### src/rtl/unstriping_pkg.sv
// Shared types and constants for the two-lane unstriping controller.
package unstriping_pkg;

    localparam int unsigned WORD_W          = 32;
    localparam int unsigned DEFAULT_DEPTH   = 4;
    localparam int unsigned DEFAULT_TIMEOUT = 8;

    typedef enum logic [1:0] {
        EXP0   = 2'd0,
        EXP1   = 2'd1,
        RESYNC = 2'd2
    } state_t;

endpackage

### src/rtl/lane_fifo.sv
// Per-lane FIFO; a push into a full FIFO is accepted only if it pops on the same edge.
module lane_fifo
    import unstriping_pkg::*;
#(
    parameter int unsigned DEPTH = DEFAULT_DEPTH,
    parameter int unsigned WIDTH = WORD_W
) (
    input  logic             clk_2f,
    input  logic             reset_L,
    input  logic             push,
    input  logic             pop,
    input  logic             flush,
    input  logic [WIDTH-1:0] din,
    output logic [WIDTH-1:0] dout,
    output logic             empty,
    output logic             full
);

    localparam int unsigned   AW       = (DEPTH > 1) ? $clog2(DEPTH) : 1;
    localparam logic [AW:0]   FULL_CNT = (AW+1)'(DEPTH);
    localparam logic [AW:0]   CNT_ONE  = (AW+1)'(1);
    localparam logic [AW-1:0] PTR_ONE  = AW'(1);

    logic [WIDTH-1:0] mem [DEPTH];
    logic [AW-1:0]    rd_ptr;
    logic [AW-1:0]    wr_ptr;
    logic [AW:0]      count;
    logic             do_push;
    logic             do_pop;

    assign empty   = (count == '0);
    assign full    = (count == FULL_CNT);
    assign do_pop  = pop && !empty;
    assign do_push = push && (!full || do_pop);
    assign dout    = mem[rd_ptr];

    always_ff @(posedge clk_2f) begin
        if (do_push && reset_L && !flush) begin
            mem[wr_ptr] <= din;
        end
    end

    always_ff @(posedge clk_2f) begin
        if (!reset_L || flush) begin
            rd_ptr <= '0;
            wr_ptr <= '0;
            count  <= '0;
        end else begin
            if (do_push) begin
                wr_ptr <= wr_ptr + PTR_ONE;
            end
            if (do_pop) begin
                rd_ptr <= rd_ptr + PTR_ONE;
            end
            case ({do_push, do_pop})
                2'b10:   count <= count + CNT_ONE;
                2'b01:   count <= count - CNT_ONE;
                default: count <= count;
            endcase
        end
    end

endmodule

### src/rtl/unstriping_ctrl.sv
// Merges two striped lanes back into one stream, alternating lane 0 / lane 1,
// with a stall timeout that flushes both lanes and realigns on lane 0.
module unstriping_ctrl
    import unstriping_pkg::*;
#(
    parameter int unsigned DEPTH   = DEFAULT_DEPTH,
    parameter int unsigned TIMEOUT = DEFAULT_TIMEOUT
) (
    input  logic              clk_2f,
    input  logic              reset_L,
    input  logic [WORD_W-1:0] data_in0,
    input  logic              valid_in0,
    input  logic [WORD_W-1:0] data_in1,
    input  logic              valid_in1,
    input  logic              ready_out,
    output logic [WORD_W-1:0] data_out,
    output logic              valid_out,
    output logic              lane_out,
    output logic [15:0]       word_cnt,
    output logic              err_ovf,
    output logic              err_tmo,
    output logic [1:0]        state_out
);

    localparam logic [7:0] TMO = 8'(TIMEOUT);

    state_t            state;
    logic [7:0]        stall_cnt;

    logic [WORD_W-1:0] dout0, dout1;
    logic              empty0, empty1;
    logic              full0, full1;
    logic              push0, push1;
    logic              pop0, pop1;
    logic              flush;
    logic              ovf0, ovf1;

    logic              exp_lane;
    logic              cur_empty;
    logic              oth_empty;
    logic              timeout_hit;
    logic              pop_go;

    assign exp_lane    = (state == EXP1);
    assign cur_empty   = exp_lane ? empty1 : empty0;
    assign oth_empty   = exp_lane ? empty0 : empty1;
    assign timeout_hit = (state != RESYNC) && (stall_cnt == TMO);
    // A pending timeout wins over a pop that would otherwise happen on the same edge.
    assign pop_go      = (state != RESYNC) && !timeout_hit && !cur_empty && ready_out;
    assign pop0        = pop_go && !exp_lane;
    assign pop1        = pop_go && exp_lane;

    assign flush       = (state == RESYNC);
    assign push0       = valid_in0 && !flush;
    assign push1       = valid_in1 && !flush;
    assign ovf0        = push0 && full0 && !pop0;
    assign ovf1        = push1 && full1 && !pop1;

    assign state_out   = state;

    lane_fifo #(
        .DEPTH (DEPTH),
        .WIDTH (WORD_W)
    ) u_fifo0 (
        .clk_2f  (clk_2f),
        .reset_L (reset_L),
        .push    (push0),
        .pop     (pop0),
        .flush   (flush),
        .din     (data_in0),
        .dout    (dout0),
        .empty   (empty0),
        .full    (full0)
    );

    lane_fifo #(
        .DEPTH (DEPTH),
        .WIDTH (WORD_W)
    ) u_fifo1 (
        .clk_2f  (clk_2f),
        .reset_L (reset_L),
        .push    (push1),
        .pop     (pop1),
        .flush   (flush),
        .din     (data_in1),
        .dout    (dout1),
        .empty   (empty1),
        .full    (full1)
    );

    always_ff @(posedge clk_2f) begin
        if (!reset_L) begin
            state     <= EXP0;
            stall_cnt <= '0;
            data_out  <= '0;
            valid_out <= 1'b0;
            lane_out  <= 1'b0;
            word_cnt  <= '0;
            err_ovf   <= 1'b0;
            err_tmo   <= 1'b0;
        end else begin
            valid_out <= 1'b0;
            if (ovf0 || ovf1) begin
                err_ovf <= 1'b1;
            end
            case (state)
                RESYNC: begin
                    state     <= EXP0;
                    stall_cnt <= '0;
                end
                default: begin
                    if (timeout_hit) begin
                        state     <= RESYNC;
                        stall_cnt <= '0;
                        err_tmo   <= 1'b1;
                    end else if (pop_go) begin
                        data_out  <= exp_lane ? dout1 : dout0;
                        lane_out  <= exp_lane;
                        valid_out <= 1'b1;
                        word_cnt  <= word_cnt + 16'd1;
                        state     <= exp_lane ? EXP0 : EXP1;
                        stall_cnt <= '0;
                    end else if (ready_out) begin
                        // Expected lane is empty here; back-pressure freezes the counter.
                        if (!oth_empty) begin
                            stall_cnt <= stall_cnt + 8'd1;
                        end else begin
                            stall_cnt <= '0;
                        end
                    end
                end
            endcase
        end
    end

endmodule

### config.mk
export PLATFORM = asap7
export DESIGN_NAME = unstriping_ctrl
export DESIGN_NICKNAME = d
export VERILOG_FILES = /design/src/rtl/unstriping_pkg.sv /design/src/rtl/lane_fifo.sv /design/src/rtl/unstriping_ctrl.sv
export SDC_FILE = /design/constraint.sdc
export NUM_CORES = 1
export LEC_CHECK = 0
export BUFFER_PORTS_ARGS = -buffer_cell BUFx2_ASAP7_75t_R
export CAP_MARGIN = 20
export CELL_PAD_IN_SITES_DETAIL_PLACEMENT = 1
export CELL_PAD_IN_SITES_GLOBAL_PLACEMENT = 2
export CORE_MARGIN = 2.5
export CORE_UTILIZATION = 42
export CORNER = TC
export CTS_CLUSTER_SIZE = 20
export DETAILED_ROUTE_END_ITERATION = 12
export PLACE_DENSITY = 0.84
export SYNTH_ARGS = -nofsm -noshare
export SYNTH_HDL_FRONTEND = slang
export SYNTH_SLANG_ARGS = --single-unit
### constraint.sdc
# times in ps, capacitances in fF
create_clock -name clk_2f -period 740 [get_ports clk_2f]
set_clock_uncertainty 15 [all_clocks]
set_input_delay 0 -clock clk_2f [delete_from_list [all_inputs] [get_ports clk_2f]]
set_output_delay 0 -clock clk_2f [all_outputs]
set_load 5 [all_outputs]
==> results.txt, run 1 <==
FF-to-FF path depth = 8
Setup Total Neg Slack = 0 ps
first-pass GRT wire length = 9.33 mm
row count = 85
switching pwr = 0.647 mW
placed cell area = 232 um2
post-synth top area share = 43.2%
Sw Ratio = 30.9%
Final Slew Violations = 0
crit-path leading delay family = compound AO/OA/AOI/OAI gates
H-tree Lvls = 1
CP Capture Type = register
die height = 28.3 um
sequential share of power = 46.7%
P&R area growth vs syn = 20.4%
synth cell count leaders = DFFHQNx1, INVx1, AO21x1
max-cap check violation count = 0
core region area = 532 um2
final setup fails = 0
unrepaired setup endpoints after global routing = no
hpwl dp = 3.63 mm
worst setup margin = 179 ps
largest net degree at the start of global routing = 73
Clock Pin Slew Worst Setup and Hold Paths = 15 ps
Synth warnings = 1
CTS root buf = BUFx8
Post-Syn Area = 227 um2
async set-reset flop share out of synthesis = 0%
Routability Congestion = 0.528
drt first-iter violations = 412
Post-Syn Area per Cell = 0.120 um2
Hold Path Depth = 5
Worst-Margin Slew = 267 ps
Main synth FF type = DFFHQNx1
antenna fix cells = 0
top post-synthesis cells by area = DFFHQNx1, AO21x1, AND3x1
antenna-violating nets left = 0
Starting Density = 42.7%
relative slew slack = 16.6%
fin area = 273 um2
drt via density = 7.20
M2 Wirelength = 2.45 mm
CTS Buf Count = 21
Worst path max stage delay = 159 ps
grt ovf = 0
Critical Path Start Type = register
minimum clock period = 561 ps
Buf/Inv on CP = 3
Logic pwr share = 34.1%
routed wire length = 6.17 mm
share of layout cells above drive strength 1 = 37.5%
DR WL M4 = 495 um
final-stage net count = 2461
critical path class = reg2reg
clk buf depth = 3
Post-Syn Nets = 1969
Worst-Skew Late Latency = 93 ps
Lkg Pwr = 253 nW
placed cell count = 2075
Post-CTS Resized = 0
most common cell in the netlist = DFFHQNx1
TritonCTS clock tree = built
Final Hold Vio Count = 0
Tcrit/Tclk final = 75.8%
gr usage total = 8.94%
Vias = 18500
Worst Path Arrival = 622 ps
M3 routed WL = 3.07 mm
Max stage delay cell, worst path = NAND2x1
Placement Setup Slack = 199 ps
peak supply drop = 2210 uV
status = completed
Min-Delay Path Class = in2reg
register area share after synthesis = 43.2%
Final Non-Filler Cells = 2573
flops & latches, synth = 336
Port Buffers = 122
drt wl/cell = 2.40 um
PD cells = 7650 nW/um2
Post-CTS Setup Repair Bufs = 0
Final Util = 51.4%
Synth cell types = 30
largest area contributor in the netlist = DFFHQNx1
Sink Count = 336
drc violations = 0
clock share of power = 19.2%
# IOs = 123
internal power = 1.45 mW
cells along the critical path = INVx4 -> AO32x1 -> AOI221x1 -> BUFx3 -> AO21x2 -> NAND2x1 -> AO21x1 -> BUFx2
Worst Path Required = 800 ps
Gate Count Post-Synth = 1900
cell depth of the worst setup path = 8
DR pass1 iterations = 4
number of global-route vias before repair = 17500
FMAX = 1780 MHz
Die ar. = 798 um2
die width = 28.3 um
crit path max fanout = 44
## power groups by stage
stage | sequential (mW) | clock, mW | combinational (mW)
floorplan | 0.979 | 0 | 0.560
CTS | 0.978 | 0.406 | 0.701
finish | 0.978 | 0.403 | 0.713
global route | 0.987 | 0.421 | 0.750
detailed placement | 0.996 | 0 | 0.631
global placement | 0.995 | 0 | 0.623
## state kept, by name, summed over array words and instances, names as in the netlist, named ones only
register	flops
u_fifo1.count	3
u_fifo0.rd_ptr	2
data_out	32
u_fifo1.rd_ptr	2
stall_cnt	8
state_out	2
u_fifo0.count	3
err_tmo	1
u_fifo0.mem	128
u_fifo1.wr_ptr	2
u_fifo1.mem	128
valid_out	1
lane_out	1
err_ovf	1
word_cnt	16
u_fifo0.wr_ptr	2
## cells by family (layout without fill, tap and decap cells)
family / Yosys count / in the layout / synth area share (%)
compound gates: 557 / 557 / 24.2
xor+xnor: 11 / 11 / 0.777
buf+inv: 469 / 972 / 11.4
flops: 336 / 336 / 43.2
simple gates: 527 / 527 / 20.5
## path summary, 6_finish.rpt
kind	startpoint	to	slack, ps
worst max-delay path	state_out[1]$_SDFFE_PP0P_	u_fifo0.mem[3][8]$_DFFE_PP_	179
worst min-delay path	reset_L	word_cnt[10]$_SDFFE_PN0P_	0.6
worst max register to register	state_out[1]$_SDFFE_PP0P_	u_fifo0.mem[3][8]$_DFFE_PP_	179
worst min register to register	u_fifo1.mem[2][6]$_DFFE_PP_	u_fifo1.mem[2][6]$_DFFE_PP_	50
## final cells by class
cell class                      count  area (um2)
Inverter                          326        14.3
Clock buffer                       32        7.49
Sequential cell                   336        98.0
Clock inverter                      2       0.248
Timing Repair Buffer              612        45.1
Multi-Input combinational cell   1095         103
Fill cell                        3930         258
Tap cell                          170        4.96
## metrics by stage
step | power (mW) | hold slack [ps]
floorplan | 1.54 | -4.24
global placement | 1.62 | 25.4
detailed placement | 1.63 | 25.4
CTS | 2.09 | -69.0
global route | 2.16 | 2.21
finish | 2.09 | 0.622
## tightest hold or removal path, stage by stage
cell and delay [ps]:
BUFx2 15, BUFx2 18, BUFx2 26, BUFx2 38, AND3x1 23
## repair_timing
item | 4_1_cts | 5_1_grt
setup endpoints to repair | 0 | 0
endpoints found under the hold margin | 294 | 52
hold buffers | 425 | 39
## metal layers
metal	GRT usage [%]	part of all wire (%)
M6	0	0
M7	0	0
M4	1.84	8.0
M5	1.38	2.5
M3	19.1	50
M2	20.7	40
## cell usage in the layout, fill, tap and decap left out, types with 3 or more instances in the layout
cell / instances
OR4x1: 9
OR3x1: 48
AO21x1: 295
AND2x2: 18
AO32x1: 33
AND4x1: 9
NAND2x1: 129
BUFx3: 24
OA211x2: 100
DFFHQNx1: 334
BUFx16f: 18
OAI21x1: 12
OR2x2: 13
BUFx2: 592
XNOR2x2: 9
INVx1: 324
AO21x2: 4
BUFx4f: 3
NOR2x1: 39
OA21x2: 104
AND3x1: 256
OR5x1: 4
BUFx8: 3
AOI21x1: 6
Note: power is estimated with default switching activity, not from simulation.
==> run 2: changes to the inputs <==
--- a/config.mk
+++ b/config.mk
@@ -10,11 +10,11 @@
 export CELL_PAD_IN_SITES_DETAIL_PLACEMENT = 1
 export CELL_PAD_IN_SITES_GLOBAL_PLACEMENT = 2
 export CORE_MARGIN = 2.5
-export CORE_UTILIZATION = 42
+export CORE_UTILIZATION = 36
 export CORNER = TC
 export CTS_CLUSTER_SIZE = 20
 export DETAILED_ROUTE_END_ITERATION = 12
-export PLACE_DENSITY = 0.84
+export PLACE_DENSITY = 0.77
 export SYNTH_ARGS = -nofsm -noshare
 export SYNTH_HDL_FRONTEND = slang
 export SYNTH_SLANG_ARGS = --single-unit
==> constraint.sdc (replaced) <==
# times in ps, capacitances in fF
create_clock -name clk_2f -period 465 [get_ports clk_2f]
set_clock_uncertainty 15 [all_clocks]
set_input_delay 0 -clock clk_2f [delete_from_list [all_inputs] [get_ports clk_2f]]
set_output_delay 0 -clock clk_2f [all_outputs]
set_load 5 [all_outputs]
==> run 2 against run 1 <==
  * First-iteration DRC count shrank 13%
  * Largest cell class unchanged
  * Fmax grew 27%
  * Largest power group unchanged
  * Final cell count grew 1.2%
==> results.txt, run 2 (synthesis gave the netlist of run 1 again) <==
max-cap check violation count = 0
grt ovf = 0
Setup Total Neg Slack = 0 ps
reg2reg end = u_fifo0.mem[0][29]$_DFFE_PP_
drt first-iter violations = 358
Final Hold Vio Count = 0
first-pass GRT wire length = 9.24 mm
Sink Count = 336
FF-to-FF path depth = 9
die height = 30.1 um
Lkg Pwr = 258 nW
crit path max fanout = 56
crit-path leading delay family = buffers and inverters
Post-CTS Setup Repair Bufs = 0
row count = 92
commonest non-fill, non-tap cells in the layout = BUFx2, DFFHQNx1, INVx1, AO21x1, AND3x1
routed wire length = 6.17 mm
TritonCTS clock tree = built
drt wl/cell = 2.37 um
Worst path max stage delay = 70 ps
clk buf depth = 3
largest net degree at the start of global routing = 63
r2r setup slk = 23 ps
minimum clock period = 442 ps
Final Hold Slack = 5.80 ps
antenna-violating nets left = 0
Tcrit/Tclk final = 95.0%
Max stage delay cell, worst path = DFFHQNx1
P&R area growth vs syn = 21.4%
CTS Buf Count = 21
FMAX = 2260 MHz
Worst Path Arrival = 506 ps
Clock Pin Slew Worst Setup and Hold Paths = 16 ps
PD cells = 12100 nW/um2
Port Buffers = 122
Hold Path Depth = 8
hpwl dp = 3.74 mm
biggest regs = u_fifo0.mem x128, u_fifo1.mem x128, data_out x32
Post-CTS Resized = 0
Worst-Margin Slew = 234 ps
Worst Hold Path EP = u_fifo0.count[2]$_SDFFE_PP0P_
Critical Path Start Type = register
hold buffers post-CTS = 429
gr usage total = 7.85%
cell depth of the worst setup path = 9
cells along the critical path = INVx2 -> NAND2x1 -> BUFx3 -> AO21x2 -> BUFx6f -> AND3x1 -> BUFx2 -> AO21x1 -> BUFx2
peak supply drop = 3470 uV
Worst-Skew Late Latency = 96 ps
CTS root buf = BUFx8
H-tree Lvls = 1
# IOs = 123
Die ar. = 907 um2
Min-Delay Path Class = in2reg
drt via density = 7.01
Starting Density = 36.5%
Routability Congestion = 0.536
share of layout cells above drive strength 1 = 37.9%
Worst Path Required = 529 ps
number of global-route vias before repair = 17400
critical path class = reg2reg
Final Slew Violations = 0
antenna fix cells = 0
unrepaired setup endpoints after global routing = no
final setup fails = 0
final-stage net count = 2480
DR pass1 iterations = 4
commonest non-fill, non-tap cell in the layout = BUFx2
Buf/Inv on CP = 5
die width = 30.1 um
core region area = 622 um2
r2r startpoint = state_out[0]$_SDFFE_PP0P_
relative slew slack = 26.9%
status = completed
Hold Crit Start = valid_in0
Vias = 18300
drc violations = 0
CP Capture Type = register
most used cell along the critical path = BUFx2
## run 2: cell types whose count changed in the layout (fill, tap and decap cells not counted)
| cell | before | now |
|---|---|---|
| BUFx3 | 24 | 37 |
| BUFx6f | 2 | 8 |
| BUFx10 | 2 | 0 |
| BUFx2 | 592 | 593 |
| CKINVDCx8 | 0 | 1 |
| INVx5 | 1 | 0 |
## run 2: cell type report
class / count / area (um2)
clock buffer: 31 / 7.16
clock inverter: 2 / 0.467
fill: 4272 / 347
inverter: 326 / 14.3
multi-input combinational: 1095 / 103
sequential: 336 / 98.0
tap: 184 / 5.37
timing repair buffer: 631 / 47.1
## run 2: metrics by stage
| step | cells | area (um2) | worst slack [ps] | total power [mW] | util (%) |
|---|---|---|---|---|---|
| floorplan | 1900 | 227 | 112 | 2.45 | - |
| global placement | 2108 | 234 | 81.3 | 2.59 | 37.6 |
| detailed placement | 2108 | 234 | 76.2 | 2.61 | 37.6 |
| CTS | 2570 | 273 | 48.5 | 3.33 | 43.9 |
| global route | 2605 | 276 | 23.8 | 3.43 | 44.3 |
| finish | 2605 | 276 | 23.1 | 3.32 | 44.3 |
## run 2: worst reg2reg max path: stages (launching register included)
cell and delay [ps]:
DFFHQNx1 70, INVx2 23, NAND2x1 26, BUFx3 47
AO21x2 75, BUFx6f 54, AND3x1 68, BUFx2 19
AO21x1 14, BUFx2 18
## run 2: power by group
group | leakage, nW | switching, mW | internal [mW] | total, mW
clock network | 11.2 | 0.307 | 0.318 | 0.625
registers | 76.3 | 0.152 | 1.39 | 1.55
logic | 170 | 0.571 | 0.583 | 1.15
## run 2: routing by layer
metal	GRT usage (%)	wire, um
M2	18.4	2580
M3	17.0	3080
M4	1.31	398
M5	1.05	115
M6	0	0
M7	0	0
## run 2: worst max path at each step
stage                                          from                            to  slack (ps)
after detailed placement  state_out[0]$_SDFFE_PP0P_  u_fifo0.mem[0][30]$_DFFE_PP_          76
after global routing      state_out[0]$_SDFFE_PP0P_  u_fifo0.mem[3][27]$_DFFE_PP_          24
after CTS                 state_out[0]$_SDFFE_PP0P_  u_fifo0.mem[1][30]$_DFFE_PP_          49
after global placement    state_out[0]$_SDFFE_PP0P_  u_fifo0.mem[0][27]$_DFFE_PP_          81
after floorplan           state_out[0]$_SDFFE_PP0P_  u_fifo0.mem[3][10]$_DFFE_PP_         112
final                     state_out[0]$_SDFFE_PP0P_  u_fifo0.mem[0][29]$_DFFE_PP_          23
==> run 3: changes to the inputs <==
--- a/config.mk
+++ b/config.mk
@@ -14,6 +14,7 @@
 export CORNER = TC
 export CTS_CLUSTER_SIZE = 20
 export DETAILED_ROUTE_END_ITERATION = 12
+export GPL_TIMING_DRIVEN = 0
 export PLACE_DENSITY = 0.77
 export SYNTH_ARGS = -nofsm -noshare
 export SYNTH_HDL_FRONTEND = slang
==> run 3 against run 2 <==
  * Combinational power is 5% higher
  * Fmax rose by 1.9%
  * Final cell count up 3.8%
  * Worst hold slack lost 1.9 ps
  * Largest power group unchanged
  * First-iteration DRC count is 13% lower
  * Highest routed layer unchanged
==> results.txt, run 3 (synthesis gave the netlist of run 1 again) <==
Worst Path Required = 532 ps
Starting Density = 36.5%
largest net degree at the start of global routing = 21
Min-Delay Path Class = in2reg
FMAX = 2310 MHz
Sw Ratio = 30.9%
sequential share of power = 45.2%
Port Buffers = 122
CTS root buf = BUFx8
grt ovf = 0
share of layout cells above drive strength 1 = 40.2%
drt first-iter violations = 311
max-cap check violation count = 0
unrepaired setup endpoints after global routing = no
status = completed
Routability Congestion = 0.557
final-stage net count = 2577
drt via density = 7.04
P&R area growth vs syn = 24.7%
crit path max fanout = 10
# IOs = 123
antenna-violating nets left = 0
internal power = 2.36 mW
Logic pwr share = 35.3%
Die ar. = 907 um2
Worst Path Arrival = 501 ps
die height = 30.1 um
Critical Path Start Type = register
Clock Pin Slew Worst Setup and Hold Paths = 16 ps
gr usage total = 8.62%
commonest non-fill, non-tap cells in the layout = BUFx2, DFFHQNx1, INVx1, AO21x1, AND3x1
peak supply drop = 3690 uV
routed wire length = 6.69 mm
Final Slew Violations = 0
Sink Count = 336
Tcrit/Tclk final = 93.2%
CTS Buf Count = 21
DR pass1 iterations = 6
CP Capture Type = register
Final Hold Vio Count = 0
clock share of power = 19.5%
TritonCTS clock tree = built
Worst-Skew Late Latency = 92 ps
row count = 92
Vias = 19000
core region area = 622 um2
PD cells = 12000 nW/um2
first-pass GRT wire length = 10.0 mm
number of global-route vias before repair = 18400
clk buf depth = 3
switching pwr = 1.06 mW
hpwl dp = 4.61 mm
final setup fails = 0
Placement Setup Slack = 58.1 ps
worst setup margin = 31.5 ps
biggest regs = u_fifo0.mem x128, u_fifo1.mem x128, data_out x32
die width = 30.1 um
Worst-Margin Slew = 123 ps
minimum clock period = 434 ps
Setup Total Neg Slack = 0 ps
critical path class = reg2reg
commonest non-fill, non-tap cell in the layout = BUFx2
relative slew slack = 61.7%
Lkg Pwr = 269 nW
drc violations = 0
H-tree Lvls = 1
drt wl/cell = 2.48 um
antenna fix cells = 0
run 3: changes by cell type in the layout (fill, tap and decap cells not counted):
cell	delta
BUFx12f	+1
BUFx24	+1
BUFx10	+2
DFFHQNx3	-2
BUFx6f	+2
AO21x2	-2
BUFx3	-25
AO21x1	+2
BUFx2	+117
CKINVDCx8	-1
DFFHQNx1	+2
BUFx4f	+1
run 3: path summary, 6_finish.rpt:
kind | endpoint | from | cells after the start | slack [ps]
min reg2reg | register | u_fifo0.rd_ptr[0]$_SDFFE_PP0P_ | 2 | 50
max | u_fifo0.mem[3][14]$_DFFE_PP_ | state_out[0]$_SDFFE_PP0P_ | 11 | 31
min | u_fifo1.count[2]$_SDFFE_PP0P_ | valid_in1 | 7 | 4
max reg2reg | u_fifo0.mem[3][14]$_DFFE_PP_ | state_out[0]$_SDFFE_PP0P_ | 11 | 31
run 3: timing repair:
item	4_1_cts	5_1_grt
hold buffers	451	12
resized for setup	0	0
hold endpoints to repair	321	21
setup buffers	0	0
run 3: per-stage QoR:
stage	std cells	hold slack [ps]	util [%]	power [mW]	cell area (um2)
after floorplan	1900	-4.24	-	2.45	227
after global placement	2206	25.4	38.8	2.64	241
after detailed placement	2206	26.2	38.8	2.65	241
after CTS	2691	-59.6	45.4	3.41	282
after global routing	2703	3.06	45.5	3.52	283
final	2703	3.87	45.5	3.41	283
run 3: per-layer routing:
metal	wire (um)	vias up	track usage, %
M1	-	7542	-
M2	2700	10600	19.4
M6	0	0	0
M4	418	114	1.62
M3	3450	780	19.3
M7	0	-	0
M5	128	0	1.05
run 3: cell type report:
class	count	area, um2
Timing Repair Buffer	585	42.6
Tap cell	184	5.37
Clock buffer	33	7.98
Clock inverter	1	0.146
Fill cell	4317	339
Buffer	143	11.5
Sequential cell	336	98.0
Inverter	326	14.3
Multi-Input combinational cell	1095	103
run 3: power by group through the flow:
stage / clock (mW) / combinational (mW) / sequential (mW)
finish: 0.664 / 1.21 / 1.54
global route: 0.697 / 1.26 / 1.56
CTS: 0.672 / 1.20 / 1.55
detailed placement: 0 / 1.08 / 1.57
global placement: 0 / 1.07 / 1.57
floorplan: 0 / 0.891 / 1.56
run 3: worst max-delay path, stage by stage, from the launching register on:
cell and delay (ps):
DFFHQNx1 70, INVx2 25, NAND2x1 35, AOI221x1 75
AO21x1 45, BUFx6f 26, BUFx12f 25, BUFx6f 23
AND3x1 18, BUFx2 18, AO21x1 21, BUFx2 18
